==> src/rtl/fb_bram_arbiter.sv <==
// fb_bram_arbiter
// Shares one single-port frame-buffer BRAM between the display scan-out
// reader and the host command port. Display fetches win by default; a
// saturating starvation counter forces a host grant after STARVE_MAX
// consecutive display grants while the host is waiting. A {valid, owner}
// tag pipeline steers each BRAM read result back to whoever issued it.
//
// Ports
//   CLK, nRESET                         clock, async active-low reset
//   disp_req/addr -> disp_ready         display read command (comb. accept)
//   disp_rvalid/rdata                   display read response (registered)
//   host_req/we/addr/wdata -> host_ready host command (comb. accept)
//   host_rvalid/rdata                   host read response (registered)
//   bram_en/we/addr/wdata               registered BRAM port drive
//   bram_rdata                          BRAM read data, RD_LAT after bram_en
module fb_bram_arbiter #(
  parameter int ADDR_W     = 18,
  parameter int DATA_W     = 16,
  parameter int RD_LAT     = 1,
  parameter int STARVE_MAX = 16
) (
  input  logic              CLK,
  input  logic              nRESET,
  input  logic              disp_req,
  input  logic [ADDR_W-1:0] disp_addr,
  output logic              disp_ready,
  output logic              disp_rvalid,
  output logic [DATA_W-1:0] disp_rdata,
  input  logic              host_req,
  input  logic              host_we,
  input  logic [ADDR_W-1:0] host_addr,
  input  logic [DATA_W-1:0] host_wdata,
  output logic              host_ready,
  output logic              host_rvalid,
  output logic [DATA_W-1:0] host_rdata,
  output logic              bram_en,
  output logic              bram_we,
  output logic [ADDR_W-1:0] bram_addr,
  output logic [DATA_W-1:0] bram_wdata,
  input  logic [DATA_W-1:0] bram_rdata
);

  localparam logic [7:0] STARVE_LIM = 8'(STARVE_MAX);

  logic [7:0]      starve_cnt;
  logic            host_win;
  logic            rd_issue;
  logic [RD_LAT:0] tag_vld;
  logic [RD_LAT:0] tag_host;

  // Host only beats a requesting display once the display has had its
  // full quota of back-to-back grants.
  assign host_win   = host_req && (!disp_req || (starve_cnt == STARVE_LIM));
  assign host_ready = nRESET && host_win;
  assign disp_ready = nRESET && disp_req && !host_win;

  // Writes enter the tag pipeline as bubbles so they never raise rvalid.
  assign rd_issue = disp_ready || (host_ready && !host_we);

  always_ff @(posedge CLK or negedge nRESET) begin
    if (!nRESET) begin
      starve_cnt <= '0;
    end else if (!host_req || host_ready) begin
      starve_cnt <= '0;
    end else if (disp_ready && (starve_cnt != STARVE_LIM)) begin
      starve_cnt <= starve_cnt + 8'd1;
    end
  end

  always_ff @(posedge CLK or negedge nRESET) begin
    if (!nRESET) begin
      bram_en    <= 1'b0;
      bram_we    <= 1'b0;
      bram_addr  <= '0;
      bram_wdata <= '0;
    end else begin
      bram_en <= disp_ready || host_ready;
      bram_we <= host_ready && host_we;
      if (host_ready) begin
        bram_addr  <= host_addr;
        bram_wdata <= host_wdata;
      end else if (disp_ready) begin
        bram_addr  <= disp_addr;
      end
    end
  end

  // Stage 0 lines up with bram_en; stage RD_LAT lines up with bram_rdata.
  always_ff @(posedge CLK or negedge nRESET) begin
    if (!nRESET) begin
      tag_vld  <= '0;
      tag_host <= '0;
    end else begin
      tag_vld  <= {tag_vld[RD_LAT-1:0], rd_issue};
      tag_host <= {tag_host[RD_LAT-1:0], host_ready};
    end
  end

  always_ff @(posedge CLK or negedge nRESET) begin
    if (!nRESET) begin
      disp_rvalid <= 1'b0;
      disp_rdata  <= '0;
      host_rvalid <= 1'b0;
      host_rdata  <= '0;
    end else begin
      disp_rvalid <= tag_vld[RD_LAT] && !tag_host[RD_LAT];
      host_rvalid <= tag_vld[RD_LAT] && tag_host[RD_LAT];
      if (tag_vld[RD_LAT] && !tag_host[RD_LAT]) begin
        disp_rdata <= bram_rdata;
      end
      if (tag_vld[RD_LAT] && tag_host[RD_LAT]) begin
        host_rdata <= bram_rdata;
      end
    end
  end

endmodule

==> config.mk <==
export PLATFORM = asap7
export DESIGN_NAME = fb_bram_arbiter
export DESIGN_NICKNAME = d
export VERILOG_FILES = /design/src/rtl/fb_bram_arbiter.sv
export SDC_FILE = /design/constraint.sdc
export NUM_CORES = 1
export LEC_CHECK = 0
export BUFFER_PORTS_ARGS = -buffer_cell BUFx4_ASAP7_75t_R
export CORE_MARGIN = 1.2
export CORE_UTILIZATION = 45
export CORNER = TC
export CTS_BUF_LIST = BUFx4_ASAP7_75t_R BUFx8_ASAP7_75t_R
export DETAILED_ROUTE_END_ITERATION = 12
export GPL_ROUTABILITY_DRIVEN = 0
export PLACE_DENSITY_LB_ADDON = 0.3
export SETUP_SLACK_MARGIN = 15.0
export SKIP_LAST_GASP = 1
export SLEW_MARGIN = 20
export SYNTH_ARGS = -nofsm -noshare
export SYNTH_HDL_FRONTEND = slang
export SYNTH_SLANG_ARGS = --single-unit
==> constraint.sdc <==
# times in ps, capacitances in fF
create_clock -name CLK -period 551 [get_ports CLK]
set_clock_uncertainty 15 [all_clocks]
set_input_delay 110.2 -clock CLK [delete_from_list [all_inputs] [get_ports CLK]]
set_output_delay 110.2 -clock CLK [all_outputs]
set_load 1 [all_outputs]
==> asap7_excerpts/config.mk <==
# Some lines of asap7/config.mk
# A value set with ?= is a default, which the design's own settings replace.
export DONT_USE_CELLS          = *x1p*_ASAP7* *xp*_ASAP7*
export DONT_USE_CELLS          += SDF* ICG*
export MIN_ROUTING_LAYER       ?= M2
export MIN_CLK_ROUTING_LAYER   ?= M4
export MAX_ROUTING_LAYER       ?= M7
==> asap7_excerpts/tech.lef <==
# Some lines of asap7/lef/asap7_tech_1x_201209.lef
LAYER M1
  TYPE ROUTING ;
  DIRECTION VERTICAL ;
  PITCH 0.036 ;
  WIDTH 0.018 ;
END M1
LAYER M2
  TYPE ROUTING ;
  DIRECTION HORIZONTAL ;
  WIDTH 0.018 ;
  PITCH 0.045 0.036 ;
END M2
LAYER M3
  TYPE ROUTING ;
  DIRECTION VERTICAL ;
  PITCH 0.036 ;
  WIDTH 0.018 ;
END M3
LAYER M4
  TYPE ROUTING ;
  DIRECTION HORIZONTAL ;
  PITCH 0.048 ;
  WIDTH 0.024 ;
END M4
LAYER M5
  TYPE ROUTING ;
  DIRECTION VERTICAL ;
  PITCH 0.048 ;
  WIDTH 0.024 ;
END M5
LAYER M6
  TYPE ROUTING ;
  DIRECTION HORIZONTAL ;
  PITCH 0.064 ;
  WIDTH 0.032 ;
END M6
LAYER M7
  TYPE ROUTING ;
  DIRECTION VERTICAL ;
  PITCH 0.064 ;
  WIDTH 0.032 ;
  TYPE ROUTING ;
  DIRECTION VERTICAL ;
END M7
# Some lines of asap7/lef/asap7sc7p5t_28_R_1x_220121a.lef
SITE asap7sc7p5t
  CLASS CORE ;
  SIZE 0.054 BY 0.270 ;
END asap7sc7p5t
==> asap7_excerpts/setRC.tcl <==
# Some lines of asap7/setRC.tcl
# Resistance in kohm and capacitance in fF, per um of wire. Final timing uses extracted values instead.
set_layer_rc -layer M2 -resistance 4.62311E-02 -capacitance 1.84542E-01
set_layer_rc -layer M3 -resistance 3.63251E-02 -capacitance 1.53955E-01
set_layer_rc -layer M4 -resistance 2.03083E-02 -capacitance 1.89434E-01
set_layer_rc -layer M5 -resistance 1.93005E-02 -capacitance 1.71593E-01
set_layer_rc -layer M6 -resistance 1.18619E-02 -capacitance 1.76146E-01
set_layer_rc -layer M7 -resistance 1.25311E-02 -capacitance 1.47030E-01
set_wire_rc -signal -resistance 3.23151E-02 -capacitance 1.73323E-01
set_wire_rc -clock -resistance 5.13971E-02 -capacitance 1.44549E-01
==> asap7_excerpts/cells.lib <==
/* Parts of the Liberty data used for synthesis and timing (excerpt, values as in the source).
   Cells: for some kinds of gate, the type with the most total area after synthesis. Some cells of
   the worst setup path after synthesis are included. Delay tables are given for some arcs of that
   path. Further tables are examples, with their first few index points only. Units and nominal
   conditions, the same in each file, are given once. Other cells, attributes and tables are
   omitted. */
/* asap7/lib/NLDM/asap7sc7p5t_AO_RVT_TT_nldm_211120.lib.gz */
library (asap7sc7p5t_AO_RVT_TT_nldm_211120) {
  delay_model : table_lookup;
  capacitive_load_unit (1,ff);
  leakage_power_unit : "1pW";
  time_unit : "1ps";
  voltage_unit : "1V";
  nom_temperature : 25;
  nom_voltage : 0.7;
  operating_conditions (PVT_0P7V_25C) {
    process : 1;
    temperature : 25;
    voltage : 0.7;
  }
  lu_table_template (delay_template_7x7_x1) {
    variable_1 : input_net_transition;
    variable_2 : total_output_net_capacitance;
  }
  cell (AO21x1_ASAP7_75t_R) {
    area : 0.08748;
    leakage_power () {
      value : 121.333;
    }
    pin (Y) {
      direction : output;
      function : "(A1 * A2) + (B)";
    }
    pin (A1) {
      direction : input;
      capacitance : 0.556025;
    }
    pin (A2) {
      direction : input;
      capacitance : 0.57002;
    }
    pin (B) {
      direction : input;
      capacitance : 0.570737;
    }
  }
  cell (AOI21x1_ASAP7_75t_R) {
    area : 0.11664;
    pin (Y) {
      direction : output;
      function : "(!A1 * !B) + (!A2 * !B)";
      timing () {
        related_pin : "A2";
        timing_sense : negative_unate;
        timing_type : combinational;
        cell_fall (delay_template_7x7_x1) {
          index_1 ("5, 10, 20, 40, 80, 160, 320");
          index_2 ("0.36, 0.72, 1.44, 2.88, 5.76, 11.52, 23.04");
          values ( \
            "6.73673, 7.811, 9.91174, 14.0489, 22.2616, 38.611, 71.2848", \
            "7.90629, 9.02455, 11.1392, 15.2868, 23.5011, 39.8788, 72.515", \
            "9.68339, 10.9649, 13.3614, 17.7008, 25.9404, 42.3269, 74.9015", \
            "12.2613, 13.8808, 16.7794, 21.8327, 30.7354, 47.1422, 79.8268", \
            "15.6422, 17.7701, 21.5903, 27.9274, 38.5339, 56.5924, 89.5696", \
            "19.6547, 22.5813, 27.8031, 36.315, 50.07, 71.9554, 108.557", \
            "24.397, 28.3656, 35.4219, 46.8271, 65.4933, 93.9671, 138.275" \
          );
        }
      }
    }
    pin (A1) {
      direction : input;
      capacitance : 1.11252;
    }
    pin (A2) {
      direction : input;
      capacitance : 0.963289;
    }
    pin (B) {
      direction : input;
      capacitance : 1.13437;
    }
  }
}
/* asap7/lib/NLDM/asap7sc7p5t_INVBUF_RVT_TT_nldm_220122.lib.gz */
library (asap7sc7p5t_INVBUF_RVT_TT_nldm_211120) {
  cell (INVx1_ASAP7_75t_R) {
    area : 0.04374;
    leakage_power () {
      value : 51.1588;
    }
    pin (Y) {
      direction : output;
      function : "!A";
    }
    pin (A) {
      direction : input;
      capacitance : 0.619928;
    }
  }
}
/* asap7/lib/NLDM/asap7sc7p5t_SEQ_RVT_TT_nldm_220123.lib */
library (asap7sc7p5t_SEQ_RVT_TT_nldm_220123) {
  power_lut_template (passive_power_template_7x1) {
    variable_1 : input_transition_time;
  }
  cell (DFFASRHQNx1_ASAP7_75t_R) {
    area : 0.37908;
    leakage_power () {
      value : 288.555;
    }
    pin (QN) {
      direction : output;
      function : "IQN";
    }
    pin (CLK) {
      direction : input;
      capacitance : 0.462899;
      internal_power () {
        when : "(!D * !RESETN * !SETN * !QN)";
        rise_power (passive_power_template_7x1) {
          index_1 ("5, 10");
          values ( \
            "0.267014, 0.264108" \
          );
        }
      }
    }
    pin (D) {
      direction : input;
      capacitance : 0.561679;
    }
    pin (RESETN) {
      direction : input;
      capacitance : 0.73979;
    }
    pin (SETN) {
      direction : input;
      capacitance : 1.07945;
    }
    ff (IQN,IQNN) {
      clear : "!SETN";
      clocked_on : "CLK";
      next_state : "!D";
      preset : "!RESETN";
    }
  }
}
/* asap7/lib/NLDM/asap7sc7p5t_SIMPLE_RVT_TT_nldm_211120.lib.gz */
library (asap7sc7p5t_SIMPLE_RVT_TT_nldm_211120) {
  lu_table_template (delay_template_7x7_x1) {
    variable_1 : input_net_transition;
    variable_2 : total_output_net_capacitance;
  }
  cell (AND4x1_ASAP7_75t_R) {
    area : 0.10206;
    pin (Y) {
      direction : output;
      function : "(A * B * C * D)";
      timing () {
        related_pin : "C";
        timing_sense : positive_unate;
        timing_type : combinational;
        cell_rise (delay_template_7x7_x1) {
          index_1 ("5, 10, 20, 40, 80, 160, 320");
          index_2 ("0.72, 1.44, 2.88, 5.76, 11.52, 23.04, 46.08");
          values ( \
            "29.1227, 33.2844, 40.2622, 52.5366, 75.6765, 121.208, 212.035", \
            "30.149, 34.2981, 41.2794, 53.57, 76.6978, 122.235, 213.059", \
            "31.9729, 36.1195, 43.0939, 55.3747, 78.5189, 124.06, 214.892", \
            "35.315, 39.5005, 46.5106, 58.8373, 81.9957, 127.555, 218.387", \
            "40.4174, 44.717, 51.9098, 64.4859, 87.8195, 133.384, 224.23", \
            "48.2409, 52.7504, 60.1525, 72.8485, 96.2897, 142.225, 233.187", \
            "58.9637, 63.9087, 71.7475, 84.7409, 108.339, 154.215, 245.122" \
          );
        }
      }
    }
    pin (A) {
      direction : input;
      capacitance : 0.59462;
    }
    pin (B) {
      direction : input;
      capacitance : 0.552521;
    }
    pin (C) {
      direction : input;
      capacitance : 0.549304;
    }
    pin (D) {
      direction : input;
      capacitance : 0.567779;
    }
  }
  cell (AND5x2_ASAP7_75t_R) {
    area : 0.2916;
    leakage_power () {
      value : 161.741;
    }
    pin (Y) {
      direction : output;
      function : "(A * B * C * D * E)";
    }
    pin (A) {
      direction : input;
      capacitance : 0.997415;
    }
    pin (B) {
      direction : input;
      capacitance : 0.948971;
    }
    pin (C) {
      direction : input;
      capacitance : 0.977818;
    }
    pin (D) {
      direction : input;
      capacitance : 0.947618;
    }
    pin (E) {
      direction : input;
      capacitance : 0.934934;
    }
  }
}
== Use of the excerpt's cells after synthesis ==
Instances and area
  DFFASRHQNx1: count 82, area of all instances 31.085 um^2
  AO21x1: count 51, area of all instances 4.461 um^2
  AND5x2: count 14, area of all instances 4.082 um^2
  INVx1: count 82, area of all instances 3.587 um^2
  AND4x1: count 3, area of all instances 0.306 um^2
  AOI21x1: count 1, area of all instances 0.117 um^2
  other types (24): count 212, area of all instances 20.514 um^2
  total: count 445, area of all instances 64.152 um^2

== Cell delays on the worst setup path before layout ==
No wires, ideal clock.
Start of the path
  path kind: register to output
  clock arrival at the launching flip-flop: 0.0 ps
Arc by arc
  DFFASRHQNx1: arc CLK->QN, edges rise->rise, input slew 0.0 ps, output load 4.43 fF, arc delay 70.9 ps
  AND4x1: arc C->Y, edges rise->rise, input slew 52.2 ps, output load 0.93 fF, arc delay 38.1 ps
  AND5x2: arc E->Y, edges rise->rise, input slew 17.2 ps, output load 6.31 fF, arc delay 53.4 ps
  BUFx6f: arc A->Y, edges rise->rise, input slew 37.7 ps, output load 5.61 fF, arc delay 26.5 ps
  AOI21x1: arc A2->Y, edges rise->fall, input slew 13.4 ps, output load 1.58 fF, arc delay 12.3 ps
End of the path
  arrival time: 201.2 ps
  required time: 425.8 ps
  slack: 224.6 ps

==> impl_metrics.ini <==
[clock_network]
cts_max_level = 3
cts_buffer_depth = 2
root_buffer = BUFx4
numCtsBuffers = 9
cts.sinks = 82
post_cts_resize_count = 0
tritoncts = done
path_clk_slew_ps = 27
cts_hold_buffers = 0
clk_latency_ps = 64
cts_setup_buffers = 0

[detailed_routing]
dr.first_iter.drc_count = 134
ant_nets = 0
viasPerCell = 6.70
firstDrtPassIters = 4
vias = 5030
wire_per_inst_microns = 1.98
routed_wl_microns = 1490
route.detailed.drc = 0

[placement]
dpl_cell_area_sq_um = 83.3
place_hpwl_microns = 1080
dp_cells = 735
dpl_worst_slack_ps = 132
port_buffers = 144

[finish]
nNetsFinal = 733
fin_util = 0.616
diodes = 0
drive_above_1_share = 0.328
instances_no_fill = 751
fill_cells = 759
design_area_sq_um = 85.0
synthToLayoutAreaGrowth_pct = 32.5

[timing]
whs_ps = 31.4
fin_crit_ps = 471
max_freq_mhz = 2120
setup_viol = 0
period_share = 0.854
rsz0062_at_grt = false
setup_tns_ps = 0
tightest_slew_ps = 212
finalWorstSetupSlack_ps = 80.3
hold_viol_final = 0
max_slew_margin = 0.338
slew_violations = 0

[die]
std_cell_rows = 43
core_area_sq_um = 138
initial_core_util = 0.465
die_x_microns = 14.3
fp.dieH_microns = 14.3
io_pins = 145
fp.dieArea_sq_um = 206

[global_routing]
grt_max_degree = 50
gr-total-overflow = 0
grt_pass1_vias = 4697
grt_use_total = 0.0880
grt_pass1_wl_microns = 2360

[setup_path]
crit_path_start = starve_cnt[0]
cp-end-kind = output port
critical_path_class = reg -> out
cp.depth = 6
arrival_ps = 345
path_buf_inv = 3
path_cells = NAND2x1, OR5x1, BUFx3, AO21x1, INVx1, BUFx4
path_delay_family = flip-flops
worst-path-max-fanout = 20
slowest_stage = DFFASRHQNx1
r2r_start = starve_cnt[0]
crit_required_ps = 426
reg2regPathDepth = 5
cp-start-kind = flip-flop
max_stage_delay_ps = 92

[power]
p_per_area_nw_per_um2 = 5250
total_power_mw = 0.447
ir_drop_mv = 2.37
leakage_nw = 59.3

[status]
status = complete, no violations

[synthesis]
synth_area_per_cell_sq_um = 0.144
synth_seq_cells = 82
yosys_warnings = 1
synth_area_sq_um = 64.2
postSynthCellCount = 445
ys_seq_area_frac = 0.485
synthDistinctLibCells = 30

[run]
maxCapViolations = 0

[worst_hold_path]
hold_class = reg -> reg
hold_start = tag_host[0]
worstHoldPathCells = 1
[cells in the mapped netlist]
master | instances | area share
OA211x2 | 16 | 0.029
AND4x1 | 3 | 0.0048
XNOR2x2 | 2 | 0.0050
OR4x2 | 1 | 0.0018
AND2x2 | 2 | 0.0027
AND5x2 | 14 | 0.064
AND3x1 | 4 | 0.0055
OR3x1 | 40 | 0.055
OR3x2 | 2 | 0.0032
TIEHIx1 | 1 | 0.00068
OR4x1 | 34 | 0.054
OAI21x1 | 2 | 0.0036
BUFx6f | 5 | 0.011
DFFASRHQNx1 | 82 | 0.48
AOI21x1 | 1 | 0.0018
AO21x1 | 51 | 0.070
AO211x2 | 1 | 0.0036
OR5x1 | 1 | 0.0018
OA21x2 | 3 | 0.0048
OR2x2 | 1 | 0.0014
XOR2x2 | 2 | 0.0050
NAND2x1 | 23 | 0.031
AND4x2 | 1 | 0.0018
INVx1 | 82 | 0.056
AND5x1 | 5 | 0.0091
BUFx2 | 23 | 0.026
BUFx5 | 1 | 0.0018
AOI211x1 | 3 | 0.0082
BUFx3 | 5 | 0.0068
NOR2x1 | 34 | 0.046
[state kept, by name (all words and copies together), names as in the netlist]
| signal | cells |
|---|---|
| host_rvalid | 1 |
| tag_host | 2 |
| bram_we | 1 |
| bram_wdata | 16 |
| disp_rdata | 16 |
| tag_vld | 2 |
| starve_cnt | 8 |
| host_rdata | 16 |
| bram_addr | 18 |
| bram_en | 1 |
| disp_rvalid | 1 |
[final timing paths]
kind                                   to  slack [ps]
max                            host_ready          80
min                           tag_host[1]          31
max reg2reg                 bram_addr[15]         213
min reg2reg                   tag_host[1]          31
max in group asynchronous  bram_wdata[13]         344
min in group asynchronous   disp_rdata[1]          46
[worst reg2reg max path, delay by kind of cell, from the launching register on]
kind / cells / stage delay, ps
simple gates: 4 / 163
buf+inv: 1 / 51
flops: 1 / 92
[kinds of logic after synthesis]
logic type             count (synthesis)  synth area share
other                                  1          0.000682
AND/OR/NAND/NOR                      165             0.282
AO/OA/AOI/OAI                         77             0.121
buffers and inverters                116             0.102
XOR/XNOR                               4            0.0100
flip-flops                            82             0.485
[power breakdown]
| part | switching, mW | internal [mW] |
|---|---|---|
| registers | 0.0177 | 0.172 |
| logic | 0.0597 | 0.0878 |
| clock network | 0.0633 | 0.0463 |
[final cells by class]
type / instances / area, sq um / area share
multi-input cells: 246 / 26.5 / 0.312
well taps: 86 / 2.51 / 0.0295
inverters: 82 / 3.59 / 0.0422
tie cells: 82 / 3.59 / 0.0422
flip-flops and latches: 82 / 31.1 / 0.366
repair buffers: 157 / 16.0 / 0.188
clock buffers: 11 / 1.27 / 0.0149
clock inverters: 5 / 0.452 / 0.00532
[cells in the final DEF, fill, tap and decap left out, drive strengths merged]
| cell type | n |
|---|---|
| AND3 | 4 |
| OAI21 | 2 |
| OA21 | 3 |
| INV | 87 |
| XOR2 | 2 |
| TIEHI | 82 |
| AOI211 | 3 |
| AND2 | 2 |
| OR5 | 1 |
| AO21 | 51 |
| XNOR2 | 2 |
| AO211 | 1 |
| OR2 | 1 |
| AND5 | 19 |
| NAND2 | 23 |
| OA211 | 16 |
| OR3 | 42 |
| BUF | 168 |
| AOI21 | 1 |
| DFFASRHQN | 82 |
| OR4 | 35 |
| AND4 | 4 |
| NOR2 | 34 |
[metal layers]
layer | part of all wire | track usage | up-vias | wire (microns)
M1 | - | - | 1850 | -
M2 | 0.34 | 0.190 | 2666 | 512
M3 | 0.48 | 0.171 | 404 | 713
M4 | 0.11 | 0.0273 | 110 | 160
M5 | 0.069 | 0.0461 | 0 | 102
M6 | 0 | 0 | 0 | 0
M7 | 0 | 0 | - | 0
Power figures use the tool's default switching activity.
